<file path="src/rtl/load_store_unit_pkg.sv">
// Shared LSU types: FSM state, funct3 codes, decode helpers.
// Used by load_store_unit and lsu_lane_align.
package load_store_unit_pkg;

  typedef enum logic [1:0] {
    IDLE   = 2'd0,
    ACCESS = 2'd1,
    RESP   = 2'd2
  } lsu_state_t;

  localparam logic [2:0] LSU_F3_B  = 3'b000;
  localparam logic [2:0] LSU_F3_H  = 3'b001;
  localparam logic [2:0] LSU_F3_W  = 3'b010;
  localparam logic [2:0] LSU_F3_D  = 3'b011;
  localparam logic [2:0] LSU_F3_BU = 3'b100;
  localparam logic [2:0] LSU_F3_HU = 3'b101;
  localparam logic [2:0] LSU_F3_WU = 3'b110;

  function automatic logic lsu_f3_legal(
    input logic       write,
    input logic [2:0] f3,
    input logic       is64
  );
    logic ok;
    ok = 1'b0;
    case (f3)
      LSU_F3_B,
      LSU_F3_H,
      LSU_F3_W:  ok = 1'b1;
      LSU_F3_D:  ok = is64;
      LSU_F3_BU,
      LSU_F3_HU: ok = !write;
      LSU_F3_WU: ok = !write && is64;
      default:   ok = 1'b0;
    endcase
    return ok;
  endfunction

  // Offset bits that must be zero for a naturally aligned access
  function automatic logic [2:0] lsu_low_mask(
    input logic [1:0] sz
  );
    logic [2:0] m;
    m = 3'd0;
    case (sz)
      2'd0:    m = 3'd0;
      2'd1:    m = 3'd1;
      2'd2:    m = 3'd3;
      default: m = 3'd7;
    endcase
    return m;
  endfunction

endpackage

</file>
<file path="src/rtl/lsu_lane_align.sv">
// Byte-lane steering for the LSU: enable mask, store replication,
// load lane select and sign/zero extension. Purely combinational.
module lsu_lane_align
  import load_store_unit_pkg::*;
#(
  parameter int XLEN = 32
) (
  input  logic [2:0]                 f3,
  input  logic [$clog2(XLEN/8)-1:0]  off,
  input  logic [XLEN-1:0]            wdata,
  input  logic [XLEN-1:0]            rdata,
  output logic [XLEN/8-1:0]          be,
  output logic [XLEN-1:0]            wdata_rep,
  output logic [XLEN-1:0]            rdata_ext
);

  localparam int NB = XLEN / 8;

  logic [NB-1:0]   mask;
  logic [XLEN-1:0] lane;
  logic            sgn;

  assign lane = rdata >> {off, 3'b000};
  assign sgn  = !f3[2];
  assign be   = mask << off;

  // Size mask before shifting into the addressed lane
  always_comb begin
    mask = '0;
    case (f3[1:0])
      2'd0:    mask = NB'(8'h01);
      2'd1:    mask = NB'(8'h03);
      2'd2:    mask = NB'(8'h0F);
      default: mask = NB'(8'hFF);
    endcase
  end

  // Replicate the low store unit across every lane
  always_comb begin
    wdata_rep = '0;
    case (f3[1:0])
      2'd0:    wdata_rep = {NB{wdata[7:0]}};
      2'd1:    wdata_rep = {(NB/2){wdata[15:0]}};
      2'd2:    wdata_rep = {(XLEN/32){wdata[31:0]}};
      default: wdata_rep = wdata;
    endcase
  end

  // Extract the addressed lane and extend to XLEN
  always_comb begin
    rdata_ext = '0;
    case (f3[1:0])
      2'd0: rdata_ext = sgn ? XLEN'($signed(lane[7:0]))
                            : XLEN'(lane[7:0]);
      2'd1: rdata_ext = sgn ? XLEN'($signed(lane[15:0]))
                            : XLEN'(lane[15:0]);
      2'd2: rdata_ext = sgn ? XLEN'($signed(lane[31:0]))
                            : XLEN'(lane[31:0]);
      default: rdata_ext = lane;
    endcase
  end

endmodule

</file>
<file path="src/rtl/load_store_unit.sv">
// Load/store unit: one request at a time, IDLE -> ACCESS -> RESP.
// Build option: LSU_MISALIGN_TRAP_EN traps misaligned accesses.
module load_store_unit
  import load_store_unit_pkg::*;
#(
  parameter int XLEN     = 32,
  parameter int ADDR_W   = 32,
  parameter int MAX_WAIT = 16
) (
  input  logic                clk,
  input  logic                reset,
  input  logic                req_valid,
  output logic                req_ready,
  input  logic                req_write,
  input  logic [2:0]          req_funct3,
  input  logic [ADDR_W-1:0]   req_addr,
  input  logic [XLEN-1:0]     req_wdata,
  output logic                mem_valid,
  input  logic                mem_ready,
  output logic                mem_we,
  output logic [ADDR_W-1:0]   mem_addr,
  output logic [XLEN/8-1:0]   mem_be,
  output logic [XLEN-1:0]     mem_wdata,
  input  logic [XLEN-1:0]     mem_rdata,
  output logic                rsp_valid,
  output logic [XLEN-1:0]     rsp_rdata,
  output logic                rsp_err
);

  localparam int NB   = XLEN / 8;
  localparam int OW   = $clog2(NB);
  localparam int CW   = (MAX_WAIT > 1) ? $clog2(MAX_WAIT) : 1;
  localparam int WLIM = (MAX_WAIT > 0) ? MAX_WAIT - 1 : 0;
  localparam logic IS64 = (XLEN == 64);

  lsu_state_t        state_q;
  lsu_state_t        state_d;
  logic              live_q;
  logic              write_q;
  logic [2:0]        f3_q;
  logic [ADDR_W-1:0] addr_q;
  logic [XLEN-1:0]   wdata_q;
  logic              err_q;
  logic [XLEN-1:0]   rdata_q;
  logic [CW-1:0]     wait_q;

  logic              accept;
  logic              req_bad;
  logic              timeout;
  logic [OW-1:0]     off_al;
  logic [NB-1:0]     be;
  logic [XLEN-1:0]   wrep;
  logic [XLEN-1:0]   rext;

  assign accept = req_valid && req_ready;

`ifdef LSU_MISALIGN_TRAP_EN
  logic [OW-1:0] req_lowm;
  assign req_lowm = OW'(lsu_low_mask(req_funct3[1:0]));
  assign req_bad  =
    !lsu_f3_legal(req_write, req_funct3, IS64) ||
    ((req_addr[OW-1:0] & req_lowm) != '0);
`else
  assign req_bad =
    !lsu_f3_legal(req_write, req_funct3, IS64);
`endif

  // Offset rounded down to the access size
  assign off_al = addr_q[OW-1:0] &
                  ~OW'(lsu_low_mask(f3_q[1:0]));

  assign timeout = (MAX_WAIT != 0) && !mem_ready &&
                   (wait_q == CW'(WLIM));

  lsu_lane_align #(
    .XLEN (XLEN)
  ) u_align (
    .f3        (f3_q),
    .off       (off_al),
    .wdata     (wdata_q),
    .rdata     (mem_rdata),
    .be        (be),
    .wdata_rep (wrep),
    .rdata_ext (rext)
  );

  // State register; live_q holds off req_ready until first edge
  always_ff @(posedge clk or negedge reset) begin
    if (!reset) begin
      state_q <= IDLE;
      live_q  <= 1'b0;
    end else begin
      state_q <= state_d;
      live_q  <= 1'b1;
    end
  end

  // Next-state logic
  always_comb begin
    state_d = state_q;
    unique case (state_q)
      IDLE:
        if (accept)
          state_d = req_bad ? RESP : ACCESS;
      ACCESS:
        if (mem_ready || timeout)
          state_d = RESP;
      RESP:
        state_d = IDLE;
      default:
        state_d = IDLE;
    endcase
  end

  // Outputs decoded from state and latched request
  always_comb begin
    req_ready = 1'b0;
    mem_valid = 1'b0;
    mem_we    = 1'b0;
    mem_addr  = '0;
    mem_be    = '0;
    mem_wdata = '0;
    rsp_valid = 1'b0;
    rsp_err   = 1'b0;
    rsp_rdata = '0;
    unique case (state_q)
      IDLE: begin
        req_ready = live_q;
      end
      ACCESS: begin
        mem_valid = 1'b1;
        mem_we    = write_q;
        mem_addr  = {addr_q[ADDR_W-1:OW], {OW{1'b0}}};
        mem_be    = be;
        mem_wdata = write_q ? wrep : '0;
      end
      RESP: begin
        rsp_valid = 1'b1;
        rsp_err   = err_q;
        rsp_rdata = rdata_q;
      end
      default: ;
    endcase
  end

  // Request latch, wait counter and response capture
  always_ff @(posedge clk or negedge reset) begin
    if (!reset) begin
      write_q <= 1'b0;
      f3_q    <= '0;
      addr_q  <= '0;
      wdata_q <= '0;
      err_q   <= 1'b0;
      rdata_q <= '0;
      wait_q  <= '0;
    end else if (accept) begin
      write_q <= req_write;
      f3_q    <= req_funct3;
      addr_q  <= req_addr;
      wdata_q <= req_wdata;
      err_q   <= req_bad;
      rdata_q <= '0;
      wait_q  <= '0;
    end else if (state_q == ACCESS) begin
      if (mem_ready) begin
        err_q   <= 1'b0;
        rdata_q <= write_q ? '0 : rext;
      end else if (timeout) begin
        err_q <= 1'b1;
      end else if (MAX_WAIT != 0) begin
        wait_q <= wait_q + CW'(1);
      end
    end
  end

endmodule

</file>
<file path="config.mk">
export PLATFORM = asap7
export DESIGN_NAME = load_store_unit
export DESIGN_NICKNAME = d
export VERILOG_FILES = /design/src/rtl/load_store_unit_pkg.sv /design/src/rtl/lsu_lane_align.sv /design/src/rtl/load_store_unit.sv
export SDC_FILE = /design/constraint.sdc
export NUM_CORES = 1
export LEC_CHECK = 0
export BUFFER_PORTS_ARGS = -buffer_cell BUFx4_ASAP7_75t_R
export CAP_MARGIN = 20
export CELL_PAD_IN_SITES_DETAIL_PLACEMENT = 1
export CELL_PAD_IN_SITES_GLOBAL_PLACEMENT = 1
export CORE_ASPECT_RATIO = 2
export CORE_MARGIN = 2.5
export CORE_UTILIZATION = 41
export CORNER = TC
export DETAILED_ROUTE_END_ITERATION = 7
export PLACE_DENSITY_LB_ADDON = 0.08
export SLEW_MARGIN = 25
export SYNTH_ARGS = -nofsm -noshare
export SYNTH_HDL_FRONTEND = slang
export SYNTH_SLANG_ARGS = --single-unit
</file>
<file path="constraint.sdc">
# times in ps, capacitances in fF
create_clock -name clk -period 355 [get_ports clk]
set_clock_uncertainty 5 [all_clocks]
set_input_delay 35.5 -clock clk [delete_from_list [all_inputs] [get_ports clk]]
set_output_delay 35.5 -clock clk [all_outputs]
set_load 2 [all_outputs]
</file>
Word level (Yosys, flattened, before mapping)
Cells that the tools add are included.
{ "totals": {"regBits": 108, "output_inout_bits": 105} }
{ "op_classes": {"eq_ne": 13, "n_addsub": 1, "reduce_logical": 18, "n_bitwise": 2, "muxes": 33, "shift": 2} }
{ "op_table": {"columns": ["cell", "count"], "rows": [
  ["$mux W32", 10],
  ["$pmux W32 S2", 2],
  ["$shr A32 B5 Y32", 1],
  ["$mux W4", 5],
  ["$mux W1", 9],
  ["$pmux W4 S2", 1],
  ["$eq A3 B3 Y1 const B", 2],
  ["$mux W2", 3],
  ["$ne A2 B2 Y1 const B", 3],
  ["$pmux W2 S3", 1],
  ["$reduce_and A2 Y1", 3],
  ["$add A4 B1 Y4 const B", 1],
  ["$eq A2 B1 Y1 const B", 2],
  ["$eq A2 B2 Y1 const B", 2],
  ["$eq A4 B4 Y1 const B", 1],
  ["$logic_not A2 Y1", 2],
  ["$pmux W2 S2", 1],
  ["$reduce_bool A2 Y1", 2],
  ["$shl A4 B2 Y4", 1],
  ["$eq A3 B1 Y1 const B", 1],
  ["$eq A3 B2 Y1 const B", 1],
  ["$logic_not A1 Y1", 3],
  ["$logic_not A3 Y1", 1],
  ["$reduce_and A3 Y1", 1],
  ["other kinds (9)", 10]
]} }

Depth between registers and ports, before layout
Gate-level depths: netlist of the first run.
{ "logic_depth": {"ltp_word": 11, "mapped_depth": 7, "depth_no_buf": 6} }

Hierarchy
A second synthesis of the first run with hierarchy kept.
{ "unflattened": {"cells_unflattened": 737, "area_unflattened_um2": 95.557} }
{ "modules_own_cells": {"columns": ["module", "cells_per_inst", "seq_area_each_um2", "area_per_inst_um2", "n_inst"], "rows": [
  ["load_store_unit", 523, 40.941, 76.078, 1],
  ["lsu_lane_align", 214, 0.000, 19.479, 1]
]} }

Least setup slack after synthesis of the first run
OpenSTA, ideal clock, no wires.
{ "synth_path": {"path_kind": "register -> register", "start": "reg state_q[0]", "end": "reg rdata_q[18]", "n_path_buf": 2, "arrival_ps": 252.1, "setup_time_ps": 19.4, "slack_ps": 78.5, "required_ps": 330.6, "stages_incl_launch_ff": 7, "path_cell_list": "DFFASRHQNx1 -> INVx1 -> AND4x1 -> BUFx2 -> AND2x2 -> BUFx2 -> AO222x2"} }
{ "synth_between": {"elab_chain_len": 5, "word_cells_on_any_way": 8} }
{ "synth_rtl": {"columns": ["item", "line", "source"], "rows": [
  ["from (decl)", "load_store_unit.sv:36", "lsu_state_t state_q;"],
  ["from (signal assigned)", "load_store_unit.sv:93", "state_q <= state_d;"],
  ["$logic_not A2 Y1", "load_store_unit.sv:126", "unique case (state_q)"],
  ["$mux W1", "load_store_unit.sv:126", null],
  ["$logic_and A1 B1 Y1", "load_store_unit.sv:55", "assign accept = req_valid && req_ready;"],
  ["$reduce_bool A2 Y1 (no line)", null, null],
  ["$reduce_and A2 Y1 (no line)", null, null],
  ["to (signal assigned)", "load_store_unit.sv:167", "rdata_q <= write_q ? '0 : rext;"],
  ["to (decl)", "load_store_unit.sv:44", "logic [XLEN-1:0] rdata_q;"]
]} }
Several ways; a longest one is shown, not always the timed one.
A chain may end at the register's enable or synchronous reset.

Final worst setup path of the first run
{ "layout_path": {"start": "reg f3_q[1]", "end": "out mem_wdata[9]"} }
{ "layout_between": {"elab_chain_len": 4, "word_cells_on_any_way": 5} }
{ "layout_rtl": {"columns": ["item", "line", "source"], "rows": [
  ["from (decl)", "load_store_unit.sv:40", "logic [2:0] f3_q;"],
  ["from (signal assigned)", "load_store_unit.sv:158", "f3_q <= req_funct3;"],
  ["$eq A2 B1 Y1 or $logic_not A2 Y1 (tied branches)", "lsu_lane_align.sv:41", "case (f3[1:0])"],
  ["$pmux W32 S2 *", "lsu_lane_align.sv:41", null],
  ["$mux W32 *", "load_store_unit.sv:135", "mem_wdata = write_q ? wrep : '0;"],
  ["$mux W32 *", "load_store_unit.sv:126", null],
  ["to (decl)", "load_store_unit.sv:23", "output logic [XLEN-1:0] mem_wdata,"]
]} }
Every way passes the cells marked *; elsewhere a longest branch is shown, timed or not.

==> impl_metrics.json, run 1 <==
{
  "status": "finished clean",
  "crit_path_frequent_cell": "NAND2x1",
  "cp.arrival_ps": 307,
  "wl_m2_microns": 979,
  "worstMarginPinSlew_ps": 194.2,
  "clk_latency_ps": 71,
  "core.rowCount": 76,
  "wl_m3_microns": 1619,
  "synthesis.area_sq_um": 88.03,
  "power_frac_clock_pct": 15.1,
  "clk_pin_slew_ps": 34,
  "overflow": 0,
  "postRouteWirelength_microns": 3242,
  "worst_ep_required_time_ps": 315,
  "first_pass_iters": 4,
  "cp_num_buf_inv": 3,
  "syn-mean-instance-area_sq_um": 0.1427,
  "clk_path_buf_depth": 2,
  "min_from": "mem_rdata[10]",
  "setup_viol": 0,
  "yosysWarnings": 1,
  "grt_pass1_wl_microns": 4738,
  "r2r_cells": 6,
  "dp.cells": 1050,
  "netSwitchingFraction_pct": 39.52,
  "min_to": "rdata_q[2]$_DFFE_PN0P_",
  "reg2reg_from": "f3_q[1]$_DFFE_PN0P_",
  "diodes": 0,
  "first_global_vias": 8039,
  "die_x_microns": 15.36,
  "synth_ff_type": "DFFASRHQNx1",
  "grt_use_total_pct": 9.637,
  "ys_async_sr_fraction_pct": 100.0,
  "numCtsBuffers": 9,
  "relSlewSlack_pct": 39.31,
  "drive_gt1_share_pct": 45.89,
  "slew_viol_final": 0,
  "cts-htree-levels": 3,
  "cp_cell_sequence": "BUFx10 -> NAND2x1 -> BUFx6f -> NAND2x1 -> OA211x2 -> BUFx4",
  "synth.distinct_cells": 30,
  "hp-class": "in -> reg",
  "mostFrequentLayoutCells": "216 x BUFx4, 143 x BUFx2, 109 x TIEHIx1",
  "p_switching_w": 0.0005082,
  "worstPathMaxFanout": 11,
  "area_delta_synth_final_pct": 47.52,
  "final_common_cell": "BUFx4",
  "core_area_sq_um": 211.6,
  "final-hold-violation-count": 0,
  "viasPerCell": 6.583,
  "nNetsFinal": 1169,
  "comb_power_share_pct": 45.3,
  "min_path_cells": 3,
  "crit_path_top_delay_cell": "DFFASRHQNx1",
  "critPathTopFamily": "buffers and inverters",
  "drc": 0,
  "syn_inst": 617,
  "die_h_microns": 25.72,
  "num_vias": 8044,
  "root_buffer": "BUFx4",
  "p_int_w": 0.0007776,
  "critPathCaptureType": "output port",
  "drt-wirelength-per-cell_microns": 2.653,
  "fin_cells": 1222,
  "initial_core_util_pct": 41.60,
  "synth_seq_cells": 108,
  "cpPeakStageDelay_ps": 78,
  "r2r_setup_slack_ps": 34,
  "dieArea_sq_um": 395.1,
  "p_per_area_mw_per_mm2": 9902,
  "cts_tree": "built",
  "fmax_mhz": 2875,
  "maxCapViolations": 0,
  "yosysSeqAreaShare_pct": 46.51,
  "post-route-period-util_pct": 97.97,
  "ant_nets": 0,
  "ios": 209,
  "place_hpwl_microns": 2338,
  "hold_slack_ps": 6.588,
  "cts.sinks": 108,
  "seqPwrFrac_pct": 39.6,
  "layout_min_cycle_time_ps": 347.8,
  "port_buffers": 206,
  "rsz0062_at_grt": "yes",
  "crit_path_start_kind": "flip-flop",
  "grt_max_degree": 62,
  "p_leak_nw": 105.2,
  "m4RoutedLength_microns": 487,
  "regToRegEndpoint": "rdata_q[25]$_DFFE_PN0P_",
  "peakVddDrop_uv": 3404,
  "path_class": "reg -> out",
  "gp_congestion": 0.5465,
  "drtIter0Drc": 184
}
## worst reg2reg max path: stages, from the launching register on
cell         delay (ps)
DFFASRHQNx1          78
BUFx10               34
BUFx3                30
AND3x1               28
OR3x1                41
AO31x2               45
AO222x2              55
## Yosys cell counts, types with 9 or more instances
| master | number | area share [%] |
|---|---|---|
| AND2x2 | 9 | 0.89 |
| AND3x1 | 55 | 5.5 |
| AO21x1 | 84 | 8.3 |
| AO221x1 | 10 | 1.7 |
| AO222x2 | 16 | 3.2 |
| BUFx2 | 45 | 3.7 |
| DFFASRHQNx1 | 108 | 47 |
| INVx1 | 45 | 2.2 |
| NAND2x1 | 22 | 2.2 |
| NOR2x1 | 107 | 11 |
| OA211x2 | 33 | 4.4 |
| OA22x2 | 13 | 2.2 |
| OR2x2 | 10 | 0.99 |
| OR3x1 | 10 | 0.99 |
## metal layers
layer,track usage (%),vias up,share of wire (%)
M3,20.08,509,50
M6,0,0,0
M7,0,-,0
M4,6.456,103,15
M2,17.10,4493,30
M5,3.446,4,4.8
M1,-,2935,-
## per-stage QoR
stage / setup TNS, ps / setup slack (ps) / cell area [sq um] / total power, W / util (%)
after global placement: 0 / 56.41 / 116.2 / 0.001034 / 54.92
after CTS: 0 / 2.514 / 129.7 / 0.001279 / 61.28
after detailed placement: 0 / 47.56 / 116.2 / 0.001045 / 54.92
after floorplan: 0 / 78.50 / 92.80 / 0.0009072 / -
final: 0 / 7.209 / 129.9 / 0.001286 / 61.36
after global routing: -9.791 / -2.447 / 129.9 / 0.001327 / 61.36
## final cells by class
cell class / count / area, sq um
inverter: 49 / 2.216
tap: 152 / 4.432
timing repair buffer: 381 / 34.79
multi-input combinational: 404 / 40.74
sequential: 108 / 40.94
fill: 1669 / 81.78
timing repair inverter: 1 / 0.04374
clock buffer: 9 / 0.9185
tie: 111 / 4.855
clock inverter: 7 / 0.9331
## logic make-up (layout without fill, tap and decap cells)
group	count (synthesis)	in the layout	synth area share, %
AOI/OAI and AO/OA	184	184	24.16
other	2	111	0.09937
buffers and inverters	103	447	7.188
DFF	108	108	46.51
and+or+nand+nor	219	219	21.86
xor gates and xnor gates	1	1	0.1822
## registers in the layout, summed over array words and instances, names as in the netlist
register  count
wait_q        4
addr_q       32
write_q       1
err_q         1
state_q       2
live_q        1
rdata_q      32
f3_q          3
wdata_q      32
## power groups by stage
| stage | logic, W | registers [W] | clock network, W |
|---|---|---|---|
| floorplan | 0.000404 | 0.000504 | 0 |
| global placement | 0.000514 | 0.000520 | 0 |
| detailed placement | 0.000522 | 0.000522 | 0 |
| CTS | 0.000574 | 0.000508 | 0.000197 |
| global route | 0.000608 | 0.000515 | 0.000204 |
| finish | 0.000583 | 0.000510 | 0.000194 |
## what timing repair did
action                                 in CTS  in global routing
endpoints found under the hold margin     128                  0
setup endpoints to repair                  73                 17
hold buffers                              143                  0
setup buffers                              10                  1
gates cloned                                2                  0
gates resized for setup                     4                  3
## how the worst max path moves through the flow
stage | slack (ps) | endpoint | depth (start not counted) | startpoint
after floorplan | 78 | rdata_q[18]$_DFFE_PN0P_ | 6 | state_q[0]$_DFFE_PN0P_
final | 7 | mem_wdata[9] | 6 | f3_q[1]$_DFFE_PN0P_
after detailed placement | 48 | rdata_q[7]$_DFFE_PN0P_ | 4 | state_q[0]$_DFFE_PN0P_
after CTS | 3 | mem_wdata[13] | 6 | f3_q[1]$_DFFE_PN0P_
after global placement | 56 | rdata_q[27]$_DFFE_PN0P_ | 5 | f3_q[0]$_DFFE_PN0P_
after global routing | -2 | mem_wdata[9] | 6 | f3_q[1]$_DFFE_PN0P_
Note: power is estimated with default switching activity, not from simulation.
==> inputs of run 2 (changes only) <==
--- a/config.mk
+++ b/config.mk
@@ -16,4 +16,5 @@
 export DETAILED_ROUTE_END_ITERATION = 7
 export PLACE_DENSITY_LB_ADDON = 0.08
+export SETUP_SLACK_MARGIN = 50.0
 export SLEW_MARGIN = 25
 export SYNTH_ARGS = -nofsm -noshare
==> constraint.sdc (replaced) <==
# times in ps, capacitances in fF
create_clock -name clk -period 355 [get_ports clk]
set_clock_uncertainty 5 [all_clocks]
set_input_delay 71 -clock clk [delete_from_list [all_inputs] [get_ports clk]]
set_output_delay 71 -clock clk [all_outputs]
set_load 2 [all_outputs]
==> impl_metrics.json, run 2 (synthesized netlist as in run 1, its figures left out) <==
{
  "m4RoutedLength_microns": 474,
  "port_buffers": 206,
  "first_pass_iters": 4,
  "place_ws_ps": 25.65,
  "dp.cells": 1052,
  "ios": 209,
  "post-route-period-util_pct": 105.4,
  "reg.largest.list": "addr_q x32, rdata_q x32, wdata_q x32",
  "min_from": "req_addr[15]",
  "wl_m2_microns": 954,
  "cp-startpoint": "f3_q[0]$_DFFE_PN0P_",
  "critPathCaptureType": "output port",
  "setup_tns_ps": -889.5,
  "clk_path_buf_depth": 2,
  "clk_latency_ps": 72,
  "numCtsBuffers": 9,
  "r2r_cells": 9,
  "wl_m3_microns": 1580,
  "crit_path_start_kind": "flip-flop",
  "slew_viol_final": 0,
  "violations": "negative setup slack",
  "gp_congestion": 0.5508,
  "mostFrequentLayoutCells": "133 x BUFx4, 109 x TIEHIx1, 108 x DFFASRHQNx1",
  "setup_viol": 101,
  "worstPathMaxFanout": 8,
  "crit_path_top_delay_cell": "DFFASRHQNx1",
  "fmax_mhz": 2673,
  "ant_nets": 0,
  "cts.sinks": 108,
  "cp_cell_sequence": "BUFx3 -> OR2x2 -> OA211x2 -> AOI211x1 -> BUFx5",
  "dieArea_sq_um": 395.1,
  "die_h_microns": 25.72,
  "grt_pass1_wl_microns": 4506,
  "fillCellCount": 1551,
  "place_hpwl_microns": 2423,
  "drc": 0,
  "path_class": "reg -> out",
  "clk_pin_slew_ps": 34,
  "rsz0062_at_grt": "yes",
  "initial_core_util_pct": 41.60,
  "area_delta_synth_final_pct": 48.05,
  "cpPeakStageDelay_ps": 79,
  "cp.arrival_ps": 298,
  "cts_tree": "built",
  "drtIter0Drc": 264,
  "nNetsFinal": 1071,
  "layout_min_cycle_time_ps": 374.1,
  "first_global_vias": 7413,
  "reg2reg_from": "f3_q[1]$_DFFE_PN0P_",
  "fin_cells": 1124,
  "p_per_area_mw_per_mm2": 10570,
  "hold_slack_ps": 17.54,
  "die_x_microns": 15.36,
  "final_common_cell": "BUFx4",
  "viasPerCell": 6.848,
  "grt_max_degree": 54,
  "postRouteWirelength_microns": 3209,
  "power.total_w": 0.001377,
  "cts-htree-levels": 3,
  "final-hold-violation-count": 0,
  "overflow": 0,
  "relSlewSlack_pct": 50.11,
  "p_leak_nw": 119.4,
  "regToRegEndpoint": "rdata_q[22]$_DFFE_PN0P_",
  "core.rowCount": 76,
  "diodes": 0,
  "r2r_setup_slack_ps": -17,
  "peakVddDrop_uv": 4445,
  "worst_ep_required_time_ps": 279,
  "drt-wirelength-per-cell_microns": 2.855,
  "worstMarginPinSlew_ps": 159.7,
  "core_area_sq_um": 211.6,
  "root_buffer": "BUFx4",
  "fin_ws_ps": -19.06,
  "num_vias": 7697,
  "hp-class": "in -> reg",
  "maxCapViolations": 0,
  "drive_gt1_share_pct": 43.83,
  "highest_layer": "M5",
  "min_path_cells": 2,
  "status": "finished with violations",
  "grt_use_total_pct": 9.309,
  "min_to": "addr_q[15]$_DFFE_PN0P_"
}
==> run 2: cell count changes in the layout (fill, tap and decap cells not counted), moves of 5 or more <==
cell,delta
BUFx3,+11
NOR2x2,+21
BUFx6f,+53
NOR2x1,-21
INVx1,-5
BUFx12f,+11
BUFx5,+8
BUFx4f,+40
BUFx2,-141
BUFx4,-83
==> run 2: through the flow <==
stage                     instance area, sq um  util, %
after global routing                     130.3    61.58
after floorplan                          92.82        -
after global placement                   116.3    54.97
after detailed placement                 116.3    54.97
after CTS                                127.2    60.08
final                                    130.3    61.58
==> run 2: area by class of cell <==
type | instances | area [sq um] | area share [%]
Sequential cell | 108 | 40.94 | 31.41
Multi-Input combinational cell | 405 | 42.54 | 32.64
Tie cell | 111 | 4.855 | 3.725
Inverter | 49 | 2.304 | 1.768
Tap cell | 152 | 4.432 | 3.401
Timing Repair Buffer | 281 | 33.42 | 25.64
Timing Repair inverter | 2 | 0.1458 | 0.1119
Clock inverter | 6 | 0.5686 | 0.4363
Clock buffer | 10 | 1.123 | 0.8614
==> run 2: layer usage <==
metal  track usage [%]  up-vias
M7                   0        -
M6                   0        0
M5               4.320        0
M4               6.740      109
M3               18.86      544
M2               15.80     4302
M1                   -     2742
==> run 2: report_power, final <==
group	internal (W)	switching (W)
logic	0.000350	0.000313
registers	0.000426	0.0000916
clock network	0.0000674	0.000129
total	0.000843	0.000534
==> run 2: worst max-delay path, delay by kind of cell (launching register included) <==
kind	cells	cell delay (ps)
AOI/OAI and AO/OA	2	56
DFF	1	79
buffers and inverters	2	64
and+or+nand+nor	1	25
==> run 2: repair_timing <==
action / CTS / global route
hold endpoints to repair: 0 / 4
resized for setup: 203 / 43
hold buffers: 0 / 1
pin swaps: 39 / 44
endpoints found under the setup margin: 126 / 186
gates cloned: 9 / 3
setup buffers: 31 / 12
==> run 2: worst max-delay path by stage <==
| stage | end |
|---|---|
| finish | mem_wdata[28] |
| detailed placement | rdata_q[15]$_DFFE_PN0P_ |
| global placement | rdata_q[15]$_DFFE_PN0P_ |
| floorplan | mem_be[1] |
| CTS | mem_wdata[28] |
| global route | mem_wdata[13] |
==> inputs of run 3 (changes only) <==
PLACE_DENSITY_LB_ADDON = 0.1   (was 0.08)
SETUP_SLACK_MARGIN = 5.0   (was 50.0)
==> impl_metrics.json, run 3 (synthesized netlist as in run 1, its figures left out) <==
{
  "final_common_cell": "BUFx4",
  "crit_path_start_kind": "flip-flop",
  "slew_viol_final": 0,
  "core_area_sq_um": 211.6,
  "drc": 0,
  "numCtsBuffers": 9,
  "cp.arrival_ps": 292,
  "reg2reg_from": "f3_q[1]$_DFFE_PN0P_",
  "drtIter0Drc": 232,
  "peakVddDrop_uv": 3879,
  "mostFrequentLayoutCells": "142 x BUFx4, 109 x TIEHIx1, 108 x DFFASRHQNx1",
  "first_pass_iters": 4,
  "drive_gt1_share_pct": 42.86,
  "drt-wirelength-per-cell_microns": 2.838,
  "violations": "negative setup slack",
  "ant_nets": 0,
  "ff_latch_area_sq_um": 40.94,
  "num_vias": 7596,
  "reg.largest.list": "addr_q x32, rdata_q x32, wdata_q x32",
  "first_global_vias": 7237,
  "clk_pin_slew_ps": 33,
  "dieArea_sq_um": 395.1,
  "nNetsFinal": 1058,
  "final-hold-violation-count": 0,
  "critPathTopFamily": "buffers and inverters",
  "maxCapViolations": 0,
  "cp_num_buf_inv": 4,
  "rsz0062_at_grt": "yes",
  "die_x_microns": 15.36,
  "r2r_setup_slack_ps": 6,
  "r2r_cells": 9,
  "gp_congestion": 0.5564,
  "grt_pass1_wl_microns": 4407,
  "p_per_area_mw_per_mm2": 10760,
  "area_delta_synth_final_pct": 46.67,
  "cts_tree": "built",
  "critPathCaptureType": "output port",
  "dpl-instance-area_sq_um": 116.1,
  "hp-class": "in -> async",
  "overflow": 0,
  "dp.cells": 1051,
  "root_buffer": "BUFx4",
  "hold_buffers": 0,
  "place_ws_ps": 25.33,
  "diodes": 0,
  "postRouteWirelength_microns": 3153,
  "core.rowCount": 76,
  "grt_max_degree": 52,
  "regToRegEndpoint": "rdata_q[19]$_DFFE_PN0P_",
  "fin_cells": 1111,
  "port_buffers": 206,
  "ios": 209,
  "clk_path_buf_depth": 2,
  "crit_path_top_delay_cell": "DFFASRHQNx1",
  "clk_latency_ps": 70,
  "hold_slack_ps": 13.00,
  "crit_path_frequent_cell": "BUFx6f",
  "worstPathMaxFanout": 4,
  "status": "finished with violations",
  "post-route-period-util_pct": 103.6,
  "fin_util_pct": 61.01,
  "fin_ws_ps": -12.68,
  "place_hpwl_microns": 2423,
  "setup_viol": 29,
  "final_cell_area_sq_um": 129.1,
  "fillCellCount": 1523,
  "layout_min_cycle_time_ps": 367.7,
  "worst_ep_required_time_ps": 279,
  "fmax_mhz": 2720,
  "multi_input_area_sq_um": 42.52,
  "relSlewSlack_pct": 33.50,
  "p_leak_nw": 115.7,
  "worstMarginPinSlew_ps": 212.8,
  "cp_cell_sequence": "BUFx3 -> NAND2x1 -> BUFx6f -> BUFx6f -> NAND2x1 -> OA211x2 -> BUFx6f",
  "cpPeakStageDelay_ps": 67,
  "path_class": "reg -> out",
  "die_h_microns": 25.72,
  "cts-htree-levels": 3,
  "grt_use_total_pct": 9.096,
  "initial_core_util_pct": 41.60,
  "cts.sinks": 108,
  "viasPerCell": 6.837
}
-- run 3: per-stage QoR --
step	total power (W)	TNS (ps)
after floorplan	0.0009072	0
after global placement	0.001031	0
after detailed placement	0.001043	0
after CTS	0.001320	-219.1
after global routing	0.001433	-822.9
final	0.001389	-245.4
-- run 3: worst max path at each step --
stage | cells after the start | slack, ps | start | endpoint
3_3_place_gp | 5 | 36 | state_q[0]$_DFFE_PN0P_ | mem_addr[15]
6_report | 7 | -13 | f3_q[1]$_DFFE_PN0P_ | mem_wdata[8]
4_1_cts | 7 | -11 | f3_q[1]$_DFFE_PN0P_ | mem_wdata[10]
2_1_floorplan | 7 | 48 | state_q[1]$_DFFE_PN0P_ | mem_wdata[15]
5_1_grt | 7 | -25 | f3_q[1]$_DFFE_PN0P_ | mem_wdata[10]
3_5_place_dp | 5 | 25 | state_q[0]$_DFFE_PN0P_ | mem_addr[19]
-- run 3: per-layer routing --
metal	wire (microns)	part of all wire [%]	up-vias	global-route usage (%)
M7	0	0	-	0
M5	160	5.1	2	3.554
M3	1605	51	531	19.04
M4	455	14	110	6.497
M2	931	30	4237	15.37
M6	0	0	0	0
M1	-	-	2716	-
-- run 3: layout make-up --
type / instances / share of cell area (%)
inverter: 49 / 1.852
multi-input combinational: 405 / 32.93
sequential: 108 / 31.71
tap: 152 / 3.433
tie: 111 / 3.760
clock buffer: 11 / 1.028
timing repair buffer: 269 / 24.72
timing repair inverter: 1 / 0.03388
clock inverter: 5 / 0.5420
-- run 3: what timing repair did --
action,4_1_cts,5_1_grt
resized for setup,89,133
endpoints found under the setup margin,73,97
pin swaps,18,12
cloned,6,6
setup buffers,18,14
-- run 3: where the power goes --
part / switching [W] / leakage, nW / total, W / internal (W)
Clock: 0.000129 / 2.29 / 0.000207 / 0.0000781
Sequential: 0.0000936 / 17.5 / 0.000520 / 0.000426
Combinational: 0.000316 / 95.9 / 0.000663 / 0.000347
Total: 0.000538 / 116 / 0.00139 / 0.000851
